$ cat src/rtl/lif_neuron_array.sv
// Multi-channel leaky integrate-and-fire neuron array with shared threshold and refractory period.
// Optional per-channel spike counters are built when LIF_SPIKE_COUNT_EN is defined.
module lif_neuron_array #(
  parameter int unsigned N_CH  = 4,
  parameter int unsigned WIDTH = 8,
  parameter int unsigned REF_W = 3,
  parameter int unsigned SEL_W = (N_CH > 1) ? $clog2(N_CH) : 1
) (
  input  logic                    clk,
  input  logic                    rst,
  input  logic                    step,
  input  logic [N_CH*WIDTH-1:0]   current,
  input  logic [WIDTH-1:0]        threshold,
  input  logic [2:0]              leak_shift,
  input  logic [REF_W-1:0]        refrac_len,
  input  logic [SEL_W-1:0]        sel,
  output logic [WIDTH-1:0]        state_out,
  output logic [N_CH-1:0]         spike,
  output logic [7:0]              spike_cnt
);

  logic [WIDTH-1:0] pot_q  [N_CH];
  logic [WIDTH-1:0] pot_d  [N_CH];
  logic [REF_W-1:0] ref_q  [N_CH];
  logic [REF_W-1:0] ref_d  [N_CH];
  logic [WIDTH-1:0] leak_v [N_CH];
  logic [WIDTH:0]   sum_v  [N_CH];
  logic [WIDTH-1:0] new_v  [N_CH];
  logic [N_CH-1:0]  spike_d;
  logic [SEL_W-1:0] sel_ch;

  // Out-of-range selects fall back to channel 0.
  always_comb begin
    sel_ch = '0;
    if (32'(sel) < N_CH) begin
      sel_ch = sel;
    end
  end

  always_comb begin
    spike_d = '0;
    for (int i = 0; i < N_CH; i++) begin
      pot_d[i]  = pot_q[i];
      ref_d[i]  = ref_q[i];
      leak_v[i] = (leak_shift == 3'd0) ? '0 : (pot_q[i] >> leak_shift);
      // Extra bit catches overflow so the sum can saturate instead of wrapping.
      sum_v[i]  = {1'b0, pot_q[i] - leak_v[i]} + {1'b0, current[i*WIDTH +: WIDTH]};
      new_v[i]  = sum_v[i][WIDTH] ? '1 : sum_v[i][WIDTH-1:0];
      if (step) begin
        if (ref_q[i] != '0) begin
          ref_d[i] = ref_q[i] - REF_W'(1);
          pot_d[i] = '0;
        end else if (new_v[i] >= threshold) begin
          spike_d[i] = 1'b1;
          pot_d[i]   = '0;
          ref_d[i]   = refrac_len;
        end else begin
          pot_d[i] = new_v[i];
        end
      end
    end
  end

  always_ff @(posedge clk) begin
    if (rst) begin
      for (int i = 0; i < N_CH; i++) begin
        pot_q[i] <= '0;
        ref_q[i] <= '0;
      end
      spike     <= '0;
      state_out <= '0;
    end else begin
      for (int i = 0; i < N_CH; i++) begin
        pot_q[i] <= pot_d[i];
        ref_q[i] <= ref_d[i];
      end
      spike     <= spike_d;
      state_out <= pot_q[sel_ch];
    end
  end

`ifdef LIF_SPIKE_COUNT_EN
  logic [7:0] cnt_q [N_CH];
  logic [7:0] cnt_d [N_CH];

  always_comb begin
    for (int i = 0; i < N_CH; i++) begin
      cnt_d[i] = cnt_q[i];
      if (spike_d[i] && (cnt_q[i] != 8'hff)) begin
        cnt_d[i] = cnt_q[i] + 8'd1;
      end
    end
  end

  always_ff @(posedge clk) begin
    if (rst) begin
      for (int i = 0; i < N_CH; i++) begin
        cnt_q[i] <= '0;
      end
      spike_cnt <= '0;
    end else begin
      for (int i = 0; i < N_CH; i++) begin
        cnt_q[i] <= cnt_d[i];
      end
      spike_cnt <= cnt_q[sel_ch];
    end
  end
`else
  assign spike_cnt = 8'd0;
`endif

endmodule

$ cat config.mk
export PLATFORM = asap7
export DESIGN_NAME = lif_neuron_array
export DESIGN_NICKNAME = d
export VERILOG_FILES = /design/src/rtl/lif_neuron_array.sv
export SDC_FILE = /design/constraint.sdc
export NUM_CORES = 1
export LEC_CHECK = 0
export ABC_AREA = 1
export ABC_CLOCK_PERIOD_IN_PS = 1680
export BUFFER_PORTS_ARGS = -buffer_cell BUFx2_ASAP7_75t_R
export CORE_MARGIN = 1.2
export CORE_UTILIZATION = 65
export CORNER = BC
export CTS_CLUSTER_SIZE = 16
export DETAILED_ROUTE_END_ITERATION = 8
export GPL_ROUTABILITY_DRIVEN = 1
export GPL_TIMING_DRIVEN = 0
export PLACE_DENSITY = 0.86
export SLEW_MARGIN = 10
export SYNTH_ARGS = -nofsm -noshare
export SYNTH_HDL_FRONTEND = slang
export SYNTH_SLANG_ARGS = --single-unit
$ cat constraint.sdc
# times in ps, capacitances in fF
create_clock -name clk -period 1680 [get_ports clk]
set_input_delay 252 -clock clk [delete_from_list [all_inputs] [get_ports clk]]
set_output_delay 252 -clock clk [all_outputs]
set_load 1 [all_outputs]
Word level (Yosys, flattened, before mapping). Memories as Yosys holds them, arrays and structs flattened. A register that Yosys moved wholly into a read port is not among the register bits. Cells that the tools add are included.

Memory bits (writable): 44. Logic and storage cells: 91. Memories kept: 2. Register bits: 4. Bits of input ports: 51. Output and inout port bits: 20.

Mux-type cells: 47. Reductions and logical operators: 9. $lt $le $gt $ge: 4. Add/sub/neg operators: 12. Shift-type cells: 4. Bitwise logic cells: 9.

Memories: pot_q (words 4, bits a word 8, rd ports 5, clocked after memory_dff 1, write ports 4, line 22) `logic [WIDTH-1:0] pot_q [N_CH];`; ref_q (words 4, bits a word 3, rd ports 4, clocked after memory_dff 0, write ports 4, line 24) `logic [REF_W-1:0] ref_q [N_CH];`.

Operator list (count): $mux 8 (24); $mux 3 (16); $add 8x8->9 (4); $ge 8x8->1 (4); $shr 8x3->8 (4); $sub 8x8->8 (4); $reduce_bool 3->1 (4); $reduce_or 3->1 (4); $sub 3x1->3 const B (4); $or 1x1->1 (8); $mux 1 (7); $logic_not 3->1 (1); $not 1->1 (1).

Depth between registers and ports, before layout. Gate-level depths: netlist of run 1. An unclocked memory read counts as a cell.

Word-level depth: 11. Gate-level depth with buffers: 32.

Worst setup path after synthesis of run 1. No wires, ideal clock.

Kind: input to register. Start: in leak_shift[2]. End: mem pot_q[3][0]. Buffers on the path: 3. Arrival: 716.6 ps. Cell stages on the path: 28. Setup slack: 951.8 ps. Path through: BUFx12f INVx4 OAI21x1 BUFx6f BUFx6f AOI21x1 NAND2x1 AOI21x1 INVx1 FAx1 FAx1 INVx1 FAx1 INVx1 FAx1 INVx1 OAI21x1 OAI21x1 OAI21x1 NAND2x2 AOI21x1 INVx2 AOI21x1 NAND2x1 OAI21x1 NOR2x2 NAND2x1 AOI21x1.

RTL lines: start: declaration (line 14) `input logic [2:0] leak_shift,`; end: declaration (line 22).

==> results.md, run 1 <==
* Status: completed
* Drc violations at 0
* CP Launch Type: primary input
* Global-route wire length before repair at 5210 µm
* Drt first pass iters at 4
* Layout Utilization at 70.2%
* Clock buffer depth at 2
* Slew headroom at 67.1%
* Hold Path Depth at 3
* Synth Warn # at 1
* Post-CTS sizing at 0
* Crit path required time at 1716 ps
* CP Data Arrival Time at 781 ps
* Hold EP: ref_q[3][2]$_SDFFE_PP0P_
* Part of the cycle the worst path needs at 44.3%
* M4 WL at 431 µm
* Vias in the first global route at 10800
* Starting Density at 66.5%
* Class of the worst hold path: reg2reg
* Core area at 223 µm²
* Primary FF master, synth: DFFHQNx1
* Least-Margin Pin Slew at 105 ps
* Die area at 306 µm²
* Gr usage total at 13.1%
* Sequential share of the synthesized area at 11.0%
* Post-place setup slack at 890 ps
* CP top delay family: adder cells
* Wire length on M2 at 1110 µm
* CTS root buffer: BUFx4
* Worst Path Buf+Inv at 7
* Max cap viols at 0
* Pin count of the biggest net entering global routing at 19
* Tmin final at 745 ps
* Mapped Cells at 1409
* Sink Count at 56
* Detailed Place HPWL at 2770 µm
* Max Clk Rate at 1340 MHz
* Multi-input gate area at 115 µm²
* Number of setup buffers added after CTS at 0
* Die width at 17.5 µm
* Layout Nets at 1543
* Layout cell share with drive strength beyond 1 at 19.9%
* Avg Inst Size Synth at 0.105 µm²
* Final instance area at 156 µm²
* Mapped cell area at 148 µm²
* Area growth from synthesis to layout at 5.54%
* Routability Congestion at 0.655
* DR iter-0 viols at 155
* Antenna diodes at 0
* Hold_sp: ref_q[3][2]$_SDFFE_PP0P_
* Reg2Reg Setup Slack at 1127 ps
* FF+latch area at 16.3 µm²
* Final wirelength at 3290 µm
* Num CTS Buffers at 5
* Port bufs at 51
* Crit-path slowest cell: FAx1
* Worst skew pair latency at 48 ps
* M3 routed WL at 1680 µm
* Asr flop ratio synth at 0%
* CP Max Fanout at 10
* Grt total ovfl at 0
* I/O Pins at 71
* WL/cell at 2.08 µm
* Hold_buf cts at 0
* Die height at 17.5 µm
* Post-DRT Antenna Nets at 0
* Crit Path Class: in2reg
* CTS tree: built
* Post-route setup TNS at 0 ps
* Most common cell after layout, fill and taps aside: NAND2x1
* Via count of the routed design at 11600
* Placement Rows at 55
* Worst setup EP type: flip-flop
* Slew Limit Fails at 0
* Synth Register Bits at 56
* Reg2reg end: pot_q[1][7]$_SDFFE_PP0P_
* Worst Skew at 3.36 ps
* Dpl cell area at 155 µm²
* Unique masters post-synth at 40
* Slowest stage delay, CP at 61 ps
* Final hold vios at 0
* Final setup violating endpoints at 0
* PnR worst setup slack at 935 ps
* Clk slew on worst S/H paths at 24 ps
* Most frequent cells in the layout: NAND2x1, INVx1, AOI21x1, NOR2x1, OAI21x1
* # fillers at 1200
* DR vias/cell at 7.33
* RSZ-0062 raised after global routing: no
* Reg-to-reg startpoint: pot_q[1][5]$_SDFFE_PP0P_
* Reg2reg path depth at 24
* H-tree levels at 2
[layer usage]
layer | GRT usage, % | share of wire, %
M2 | 29.5 | 34
M6 | 0 | 0.061
M4 | 3.39 | 13
M3 | 28.4 | 51
M7 | 0 | 0
M5 | 1.59 | 1.9
[through the flow]
step,cells,hold WS (ps)
floorplan,1416,44.4
global placement,1577,45.4
detailed placement,1577,45.8
CTS,1585,46.5
global route,1585,49.9
finish,1585,47.0
[registers in the layout, summed over array words and instances (netlist names)]
signal and cells:
ref_q 12, state_out 8, spike 4, pot_q 32
[cell families after synthesis]
kind of cell	share of synthesized area, %
flip-flops	11.0
AO/OA/AOI/OAI	32.7
adder cells (fa/ha/maj)	2.66
other	0.0295
AND/OR/NAND/NOR	36.5
buffers and inverters	11.3
XOR/XNOR	5.84
[synthesized netlist by cell type, types with 11 or more instances]
library cell	instances	area, µm²
INVx1	205	8.97
AND3x1	17	1.49
XOR2x2	50	8.02
NOR2x1	157	13.7
OA21x2	25	2.55
NAND2x1	268	23.4
INVx2	12	0.700
AND2x2	35	3.06
OAI21x1	148	17.3
FAx1	18	3.67
AOI21x1	187	21.8
DFFHQNx1	56	16.3
NOR3x1	16	2.57
AO21x1	60	5.25
NAND3x1	30	4.81
OR2x2	11	0.962
BUFx2	33	2.41
NOR2x2	16	2.33
[layout make-up]
class	instances	share of cell area (%)
multi-input combinational	1067	73.6
sequential	56	10.4
inverter	222	6.47
buffer	63	4.20
timing repair buffer	51	2.38
tap	110	2.05
clock buffer	5	0.326
clock inverter	3	0.298
tie	8	0.224
[how the worst max path moves through the flow]
stage | from | to | slack [ps] | cells after the start
after floorplan | leak_shift[2] | pot_q[3][0]$_SDFFE_PP0P_ | 952 | 28
after global placement | leak_shift[1] | pot_q[2][1]$_SDFFE_PP0P_ | 893 | 25
after detailed placement | leak_shift[1] | pot_q[2][0]$_SDFFE_PP0P_ | 890 | 25
after CTS | leak_shift[1] | pot_q[2][2]$_SDFFE_PP0P_ | 938 | 25
after global routing | leak_shift[1] | pot_q[2][7]$_SDFFE_PP0P_ | 913 | 25
final | leak_shift[1] | pot_q[2][7]$_SDFFE_PP0P_ | 935 | 25
[worst min-delay path, stage by stage, from the launching register on]
cell	delay, ps
DFFHQNx1	41
AOI21x1	7
NAND2x1	8
OAI21x1	6
Power of run 1 is left out: the tool's default activity adds up to more than one toggle a clock period on the data nets, which glitch-free logic cannot reach.
==> inputs of run 2 (changes only) <==
Settings changed: ABC_CLOCK_PERIOD_IN_PS 1680 to 770, CORE_UTILIZATION 65 to 63, PLACE_DENSITY 0.86 to 0.84.
Clock period 1680 ps to 770 ps, I/O delays scaled along.
==> results.md, run 2 (synthesized netlist as in run 1, its figures left out) <==
* Status: completed (unchanged)
* Clock buffer depth at 2 (unchanged)
* Worst Skew at 3.13 ps (was 3.36 ps)
* Most common cell after layout, fill and taps aside: NAND2x1 (unchanged)
* Placed Cells at 1579 (was 1577)
* Crit path required time at 805 ps (was 1716 ps)
* Die width at 17.7 µm (was 17.5 µm)
* Least-Margin Pin Slew at 94.3 ps (was 105 ps)
* Class of the worst hold path: reg2reg (unchanged)
* Clk slew on worst S/H paths at 23 ps (was 24 ps)
* H-tree levels at 2 (unchanged)
* Layout Nets at 1543 (unchanged)
* CTS tree: built (unchanged)
* Busiest grt layer: M2 (unchanged)
* Final hold vios at 0 (unchanged)
* Global-route wire length before repair at 5170 µm (was 5210 µm)
* Drc violations at 0 (unchanged)
* Final wirelength at 3270 µm (was 3290 µm)
* CP Data Arrival Time at 645 ps (was 781 ps)
* Gr usage total at 12.4% (was 13.1%)
* Num CTS Buffers at 5 (unchanged)
* Crit Path Class: in2reg (unchanged)
* Detailed Place HPWL at 2750 µm (was 2770 µm)
* Worst setup EP type: flip-flop (unchanged)
* Port bufs at 51 (unchanged)
* I/O Pins at 71 (unchanged)
* Die height at 17.7 µm (was 17.5 µm)
* Antenna diodes at 0 (unchanged)
* Layout cell share with drive strength beyond 1 at 19.9% (about the same)
* Largest regs: pot_q: 32 flops, ref_q: 12 flops, state_out: 8 flops (unchanged)
* Largest register FFs at 32 (unchanged)
* Grt total ovfl at 0 (unchanged)
* Max cap viols at 0 (unchanged)
* CTS root buffer: BUFx4 (unchanged)
* Post-CTS sizing at 0 (unchanged)
* CP Max Fanout at 10 (unchanged)
* Slew Limit Fails at 0 (unchanged)
* CP Launch Type: primary input (unchanged)
* DR vias/cell at 7.25 (was 7.33)
* Largest Register: pot_q (unchanged)
* Post-DRT Antenna Nets at 0 (unchanged)
* Vias in the first global route at 10700 (was 10800)
* GR Util M2 at 28.3% (was 29.5%)
* Number of setup buffers added after CTS at 0 (unchanged)
* Sink Count at 56 (unchanged)
* GR Util M4 at 3.20% (was 3.39%)
* Cell Count, Final, Fillers Out at 1586 (was 1585)
* Worst skew pair latency at 47 ps (was 48 ps)
* Hold_buf cts at 0 (unchanged)
* Die area at 315 µm² (was 306 µm²)
* Pin count of the biggest net entering global routing at 17 (was 19)
* Part of the cycle the worst path needs at 79.2%
* WL/cell at 2.06 µm (was 2.08 µm)
* Core area at 231 µm² (was 223 µm²)
* # fillers at 1249 (was 1200)
* Tmin final at 610 ps
* Slew headroom at 70.5% (was 67.1%)
* RSZ-0062 raised after global routing: no (unchanged)
* DR iter-0 viols at 194 (was 155)
* Post-route setup TNS at 0 ps (unchanged)
* Area growth from synthesis to layout at 5.41% (was 5.54%)
* Via count of the routed design at 11500 (was 11600)
* Max Clk Rate at 1640 MHz
* Drt first pass iters at 4 (unchanged)
* Placement Rows at 56 (was 55)
* Starting Density at 64.2% (was 66.5%)
* Routability Congestion at 0.654 (was 0.655)
* Most frequent cells in the layout: NAND2x1, INVx1, AOI21x1, NOR2x1, OAI21x1 (unchanged)
* M3 Usage GRT at 26.8% (was 28.4%)
* Final setup violating endpoints at 0 (unchanged)
* Worst hold slack at 46.7 ps (was 47.0 ps)
-- run 2: changes by cell type in the layout (fill, tap and decap cells not counted), sizes merged --
cell,before,now
CKINVDC,1,0
INV,224,223
BUF,119,120
-- run 2: critical path: stages --
cell,delay [ps]
BUFx2,18
INVx2,18
BUFx4f,25
BUFx3,27
AO21x1,24
INVx1,9
NOR2x1,10
OAI21x1,16
FAx1,62
FAx1,37
FAx1,38
FAx1,34
INVx1,13
OAI21x1,12
OAI21x1,15
INVx1,12
AOI21x1,22
NAND2x1,18
AOI21x1,12
NAND2x1,16
NOR3x1,11
AOI21x1,22
AND2x4,24
NAND2x1,11
AOI21x1,10
-- run 2: per-layer routing --
metal  wire, µm  vias to the layer above
M7            0                        -
M6            6                        0
M5           56                        6
M4          391                       69
M3         1660                      759
M2         1160                     6133
M1            -                     4533
-- run 2: through the flow --
step	utilization, %	setup WS (ps)	area [µm²]
2_1_floorplan	-	178	149
3_3_place_gp	67.3	118	156
3_5_place_dp	67.3	117	156
4_1_cts	67.6	166	156
5_1_grt	67.6	145	156
6_report	67.6	160	156
-- run 2: area by class of cell --
type                    count  area [µm²]  area share, %
clock inverters             1       0.102         0.0653
inverters                 222        10.1           6.48
multi-input cells        1067         115           73.7
tie cells                   8       0.350          0.224
repair buffers             51        3.72           2.38
well taps                 112        3.27           2.09
plain buffers              63        6.58           4.21
clock buffers               6       0.627          0.401
flip-flops and latches     56        16.3           10.5
-- run 2: final timing paths --
check	startpoint	end	slack [ps]	cells past startpoint
setup / recovery	leak_shift[1]	pot_q[2][4]$_SDFFE_PP0P_	160	25
hold / removal	ref_q[0][2]$_SDFFE_PP0P_	ref_q[0][2]$_SDFFE_PP0P_	47	3
setup reg to reg	pot_q[1][5]$_SDFFE_PP0P_	pot_q[1][4]$_SDFFE_PP0P_	222	20
hold reg to reg	ref_q[0][2]$_SDFFE_PP0P_	ref_q[0][2]$_SDFFE_PP0P_	47	3
Power of run 2 is left out for the same reason.
==> inputs of run 3 (changes only) <==
Settings changed: ABC_AREA 1 to 0, ABC_CLOCK_PERIOD_IN_PS 770 to 605, CORE_UTILIZATION 63 to 62, PLACE_DENSITY 0.84 to 0.83.
Clock period 770 ps to 605 ps, I/O delays scaled along.
==> results.md, run 3 <==
* M4 WL at 347 µm (was 391 µm)
* CTS root buffer: BUFx4 (unchanged)
* Layout Nets at 1234 (was 1543)
* Yosys top cell area share at 12.8% (was 15.8%)
* Reg2reg path depth at 18 (was 20)
* Worst setup EP type: flip-flop (unchanged)
* Status: completed (unchanged)
* Class of the worst hold path: reg2reg (unchanged)
* WL/cell at 2.38 µm (was 2.06 µm)
* CP Launch Type: primary input (unchanged)
* Synth Warn # at 1 (unchanged)
* I/O Pins at 71 (unchanged)
* Port bufs at 58 (was 51)
* Hold_sp: ref_q[2][0]$_SDFFE_PP0P_ (was ref_q[0][2]$_SDFFE_PP0P_)
* GR Util M2 at 29.4% (was 28.3%)
* Worst Skew at 3.39 ps (was 3.13 ps)
* Drt first pass iters at 4 (unchanged)
* Busiest grt layer: M2 (unchanged)
* Multi-input gate area at 99.3 µm² (was 115 µm²)
* M3 routed WL at 1550 µm (was 1660 µm)
* Final hold vios at 0 (unchanged)
* Sequential share of the synthesized area at 12.8% (was 11.0%)
* DR iter-0 viols at 228 (was 194)
* Clock buffer depth at 2 (unchanged)
* Die width at 16.7 µm (was 17.7 µm)
* Slowest stage delay, CP at 40 ps (was 62 ps)
* Layout Utilization at 68.4% (was 67.6%)
* H-tree levels at 2 (unchanged)
* Routability Congestion at 0.620 (was 0.654)
* Sink Count at 56 (unchanged)
* Reg2reg end: pot_q[3][7]$_SDFFE_PP0P_ (was pot_q[1][4]$_SDFFE_PP0P_)
* Synth Register Bits at 56 (unchanged)
* Worst skew pair latency at 48 ps (was 47 ps)
* Hold EP: ref_q[2][0]$_SDFFE_PP0P_ (was ref_q[0][2]$_SDFFE_PP0P_)
* Grt total ovfl at 0 (unchanged)
* Clk slew on worst S/H paths at 24 ps (was 23 ps)
* Crit-path slowest cell: OR5x1 (was FAx1)
* Final instance area at 137 µm² (was 156 µm²)
* Synth cell count leaders: INVx1, NAND2x1, AO21x1, OA211x2, XNOR2x2 (was NAND2x1, INVx1, AOI21x1, NOR2x1, OAI21x1)
* Worst hold slack at 42.5 ps (was 46.7 ps)
* Antenna diodes at 0 (unchanged)
* Reg2Reg Setup Slack at 26 ps (was 222 ps)
* Part of the cycle the worst path needs at 97.8%
* Die height at 16.7 µm (was 17.7 µm)
* # fillers at 1162 (was 1249)
* Synth area leader: DFFHQNx1 (was NAND2x1)
* Largest register FFs at 32 (unchanged)
* Post-DRT Antenna Nets at 0 (unchanged)
* CTS tree: built (unchanged)
* Final setup violating endpoints at 0 (unchanged)
* Area growth from synthesis to layout at 7.56% (was 5.41%)
* Cell mode on critical path: BUFx6f
* Via count of the routed design at 10600 (was 11500)
* Pin count of the biggest net entering global routing at 19 (was 17)
* Most frequent cells in the layout: INVx1, BUFx2, NAND2x1, AO21x1, OA211x2 (was NAND2x1, INVx1, AOI21x1, NOR2x1, OAI21x1)
* CP Data Arrival Time at 639 ps (was 645 ps)
* Vias in the first global route at 9440 (was 10700)
* Gr usage total at 12.6% (was 12.4%)
* Core area at 200 µm² (was 231 µm²)
* Hold_buf cts at 0 (unchanged)
* GR Util M4 at 1.52% (was 3.20%)
* Top post-synthesis cells by area: DFFHQNx1, XNOR2x2, NAND2x1 (was NAND2x1, AOI21x1, OAI21x1)
* Asr flop ratio synth at 0% (unchanged)
* Max Clk Rate at 1690 MHz
* Largest Register: pot_q (unchanged)
* Most common cell after layout, fill and taps aside: INVx1 (was NAND2x1)
* Num CTS Buffers at 5 (unchanged)
* FF+latch area at 16.3 µm² (unchanged)
* Global-route wire length before repair at 4630 µm (was 5170 µm)
* Dpl cell area at 135 µm² (was 156 µm²)
* Mapped cell area at 127 µm² (was 148 µm²)
* DR vias/cell at 8.37 (was 7.25)
* Most common cell in the netlist: INVx1 (was NAND2x1)
* Hold Path Depth at 1 (was 3)
* Least-Margin Pin Slew at 143 ps (was 94.3 ps)
* Final wirelength at 3020 µm (was 3270 µm)
* Max cap viols at 0 (unchanged)
* Wire length on M2 at 1050 µm (was 1160 µm)
* Unique masters post-synth at 49 (was 40)
* Placement Rows at 52 (was 56)
* Tmin final at 592 ps
* M3 Usage GRT at 27.2% (was 26.8%)
* Starting Density at 63.6% (was 64.2%)
* Reg-to-reg startpoint: pot_q[3][4]$_SDFFE_PP0P_ (was pot_q[1][5]$_SDFFE_PP0P_)
* Avg Inst Size Synth at 0.117 µm² (was 0.105 µm²)
* Primary FF master, synth: DFFHQNx1 (unchanged)
* Largest regs: pot_q: 32 flops, ref_q: 12 flops, state_out: 8 flops (unchanged)
* Slew headroom at 55.4% (was 70.5%)
* Detailed Place HPWL at 2460 µm (was 2750 µm)
* Mapped Cells at 1086 (was 1409)
* Die area at 280 µm² (was 315 µm²)
* Crit path required time at 652 ps (was 805 ps)
* Slew Limit Fails at 0 (unchanged)
* CP Max Fanout at 10 (unchanged)
* Crit Path Class: in2reg (unchanged)
* Drc violations at 0 (unchanged)
* Layout cell share with drive strength beyond 1 at 42.9% (was 19.9%)
run 3: area by class of cell:
class / count / share of cell area (%)
Buffer: 71 / 5.05
Clock inverter: 3 / 0.202
Multi-Input combinational cell: 840 / 72.5
Clock buffer: 5 / 0.373
Tap cell: 104 / 2.21
Tie cell: 8 / 0.256
Inverter: 116 / 3.79
Sequential cell: 56 / 11.9
Timing Repair Buffer: 67 / 3.66
run 3: how the worst max path moves through the flow:
stage                             start                       end  slack, ps  depth (start not counted)
after floorplan           leak_shift[1]  pot_q[2][2]$_SDFFE_PP0P_         -7                         22
after global placement    leak_shift[0]  pot_q[2][2]$_SDFFE_PP0P_        -61                         21
after detailed placement  leak_shift[0]  pot_q[2][2]$_SDFFE_PP0P_        -62                         21
after CTS                 leak_shift[0]  ref_q[2][0]$_SDFFE_PP0P_       -0.6                         21
after global routing      leak_shift[0]  ref_q[2][0]$_SDFFE_PP0P_       -0.4                         22
final                     leak_shift[0]  ref_q[1][2]$_SDFFE_PP0P_         13                         28
run 3: per-stage QoR:
step           cells  setup slack, ps  setup TNS (ps)
2_1_floorplan   1093            -7.11           -46.8
3_3_place_gp    1255            -60.8           -1608
3_5_place_dp    1255            -61.5           -1771
4_1_cts         1263           -0.588          -0.588
5_1_grt         1270           -0.408           -1.24
6_report        1270             13.2               0
run 3: cells by family (layout without fill, tap and decap cells):
logic type                 count (synthesis)  after routing  share of synthesized area (%)
AOI/OAI and AO/OA                        364            364                           37.6
xor gates and xnor gates                  66             66                           8.34
adders and majority gates                 33             33                           4.43
buffers and inverters                    189            262                           9.23
DFF                                       56             56                           12.8
other                                      1              8                         0.0344
and+or+nand+nor                          377            377                           27.5
run 3: critical path: cells and delay by family:
family / cells / cell delay [ps]
simple gates: 9 / 181
buf+inv: 7 / 121
compound gates: 9 / 168
fa+ha+maj: 3 / 69
run 3: timing repair:
item	CTS	global route
endpoints found under the setup margin	15	30
pin swaps	1	10
setup buffers	0	9
resized for setup	1	9
run 3: per-layer routing:
metal / share of wire, % / vias up
M1: - / 4044
M2: 35 / 5725
M3: 51 / 781
M4: 11 / 76
M5: 2.3 / 0
M6: 0 / 0
M7: 0 / -
Power of run 3 is left out for the same reason.
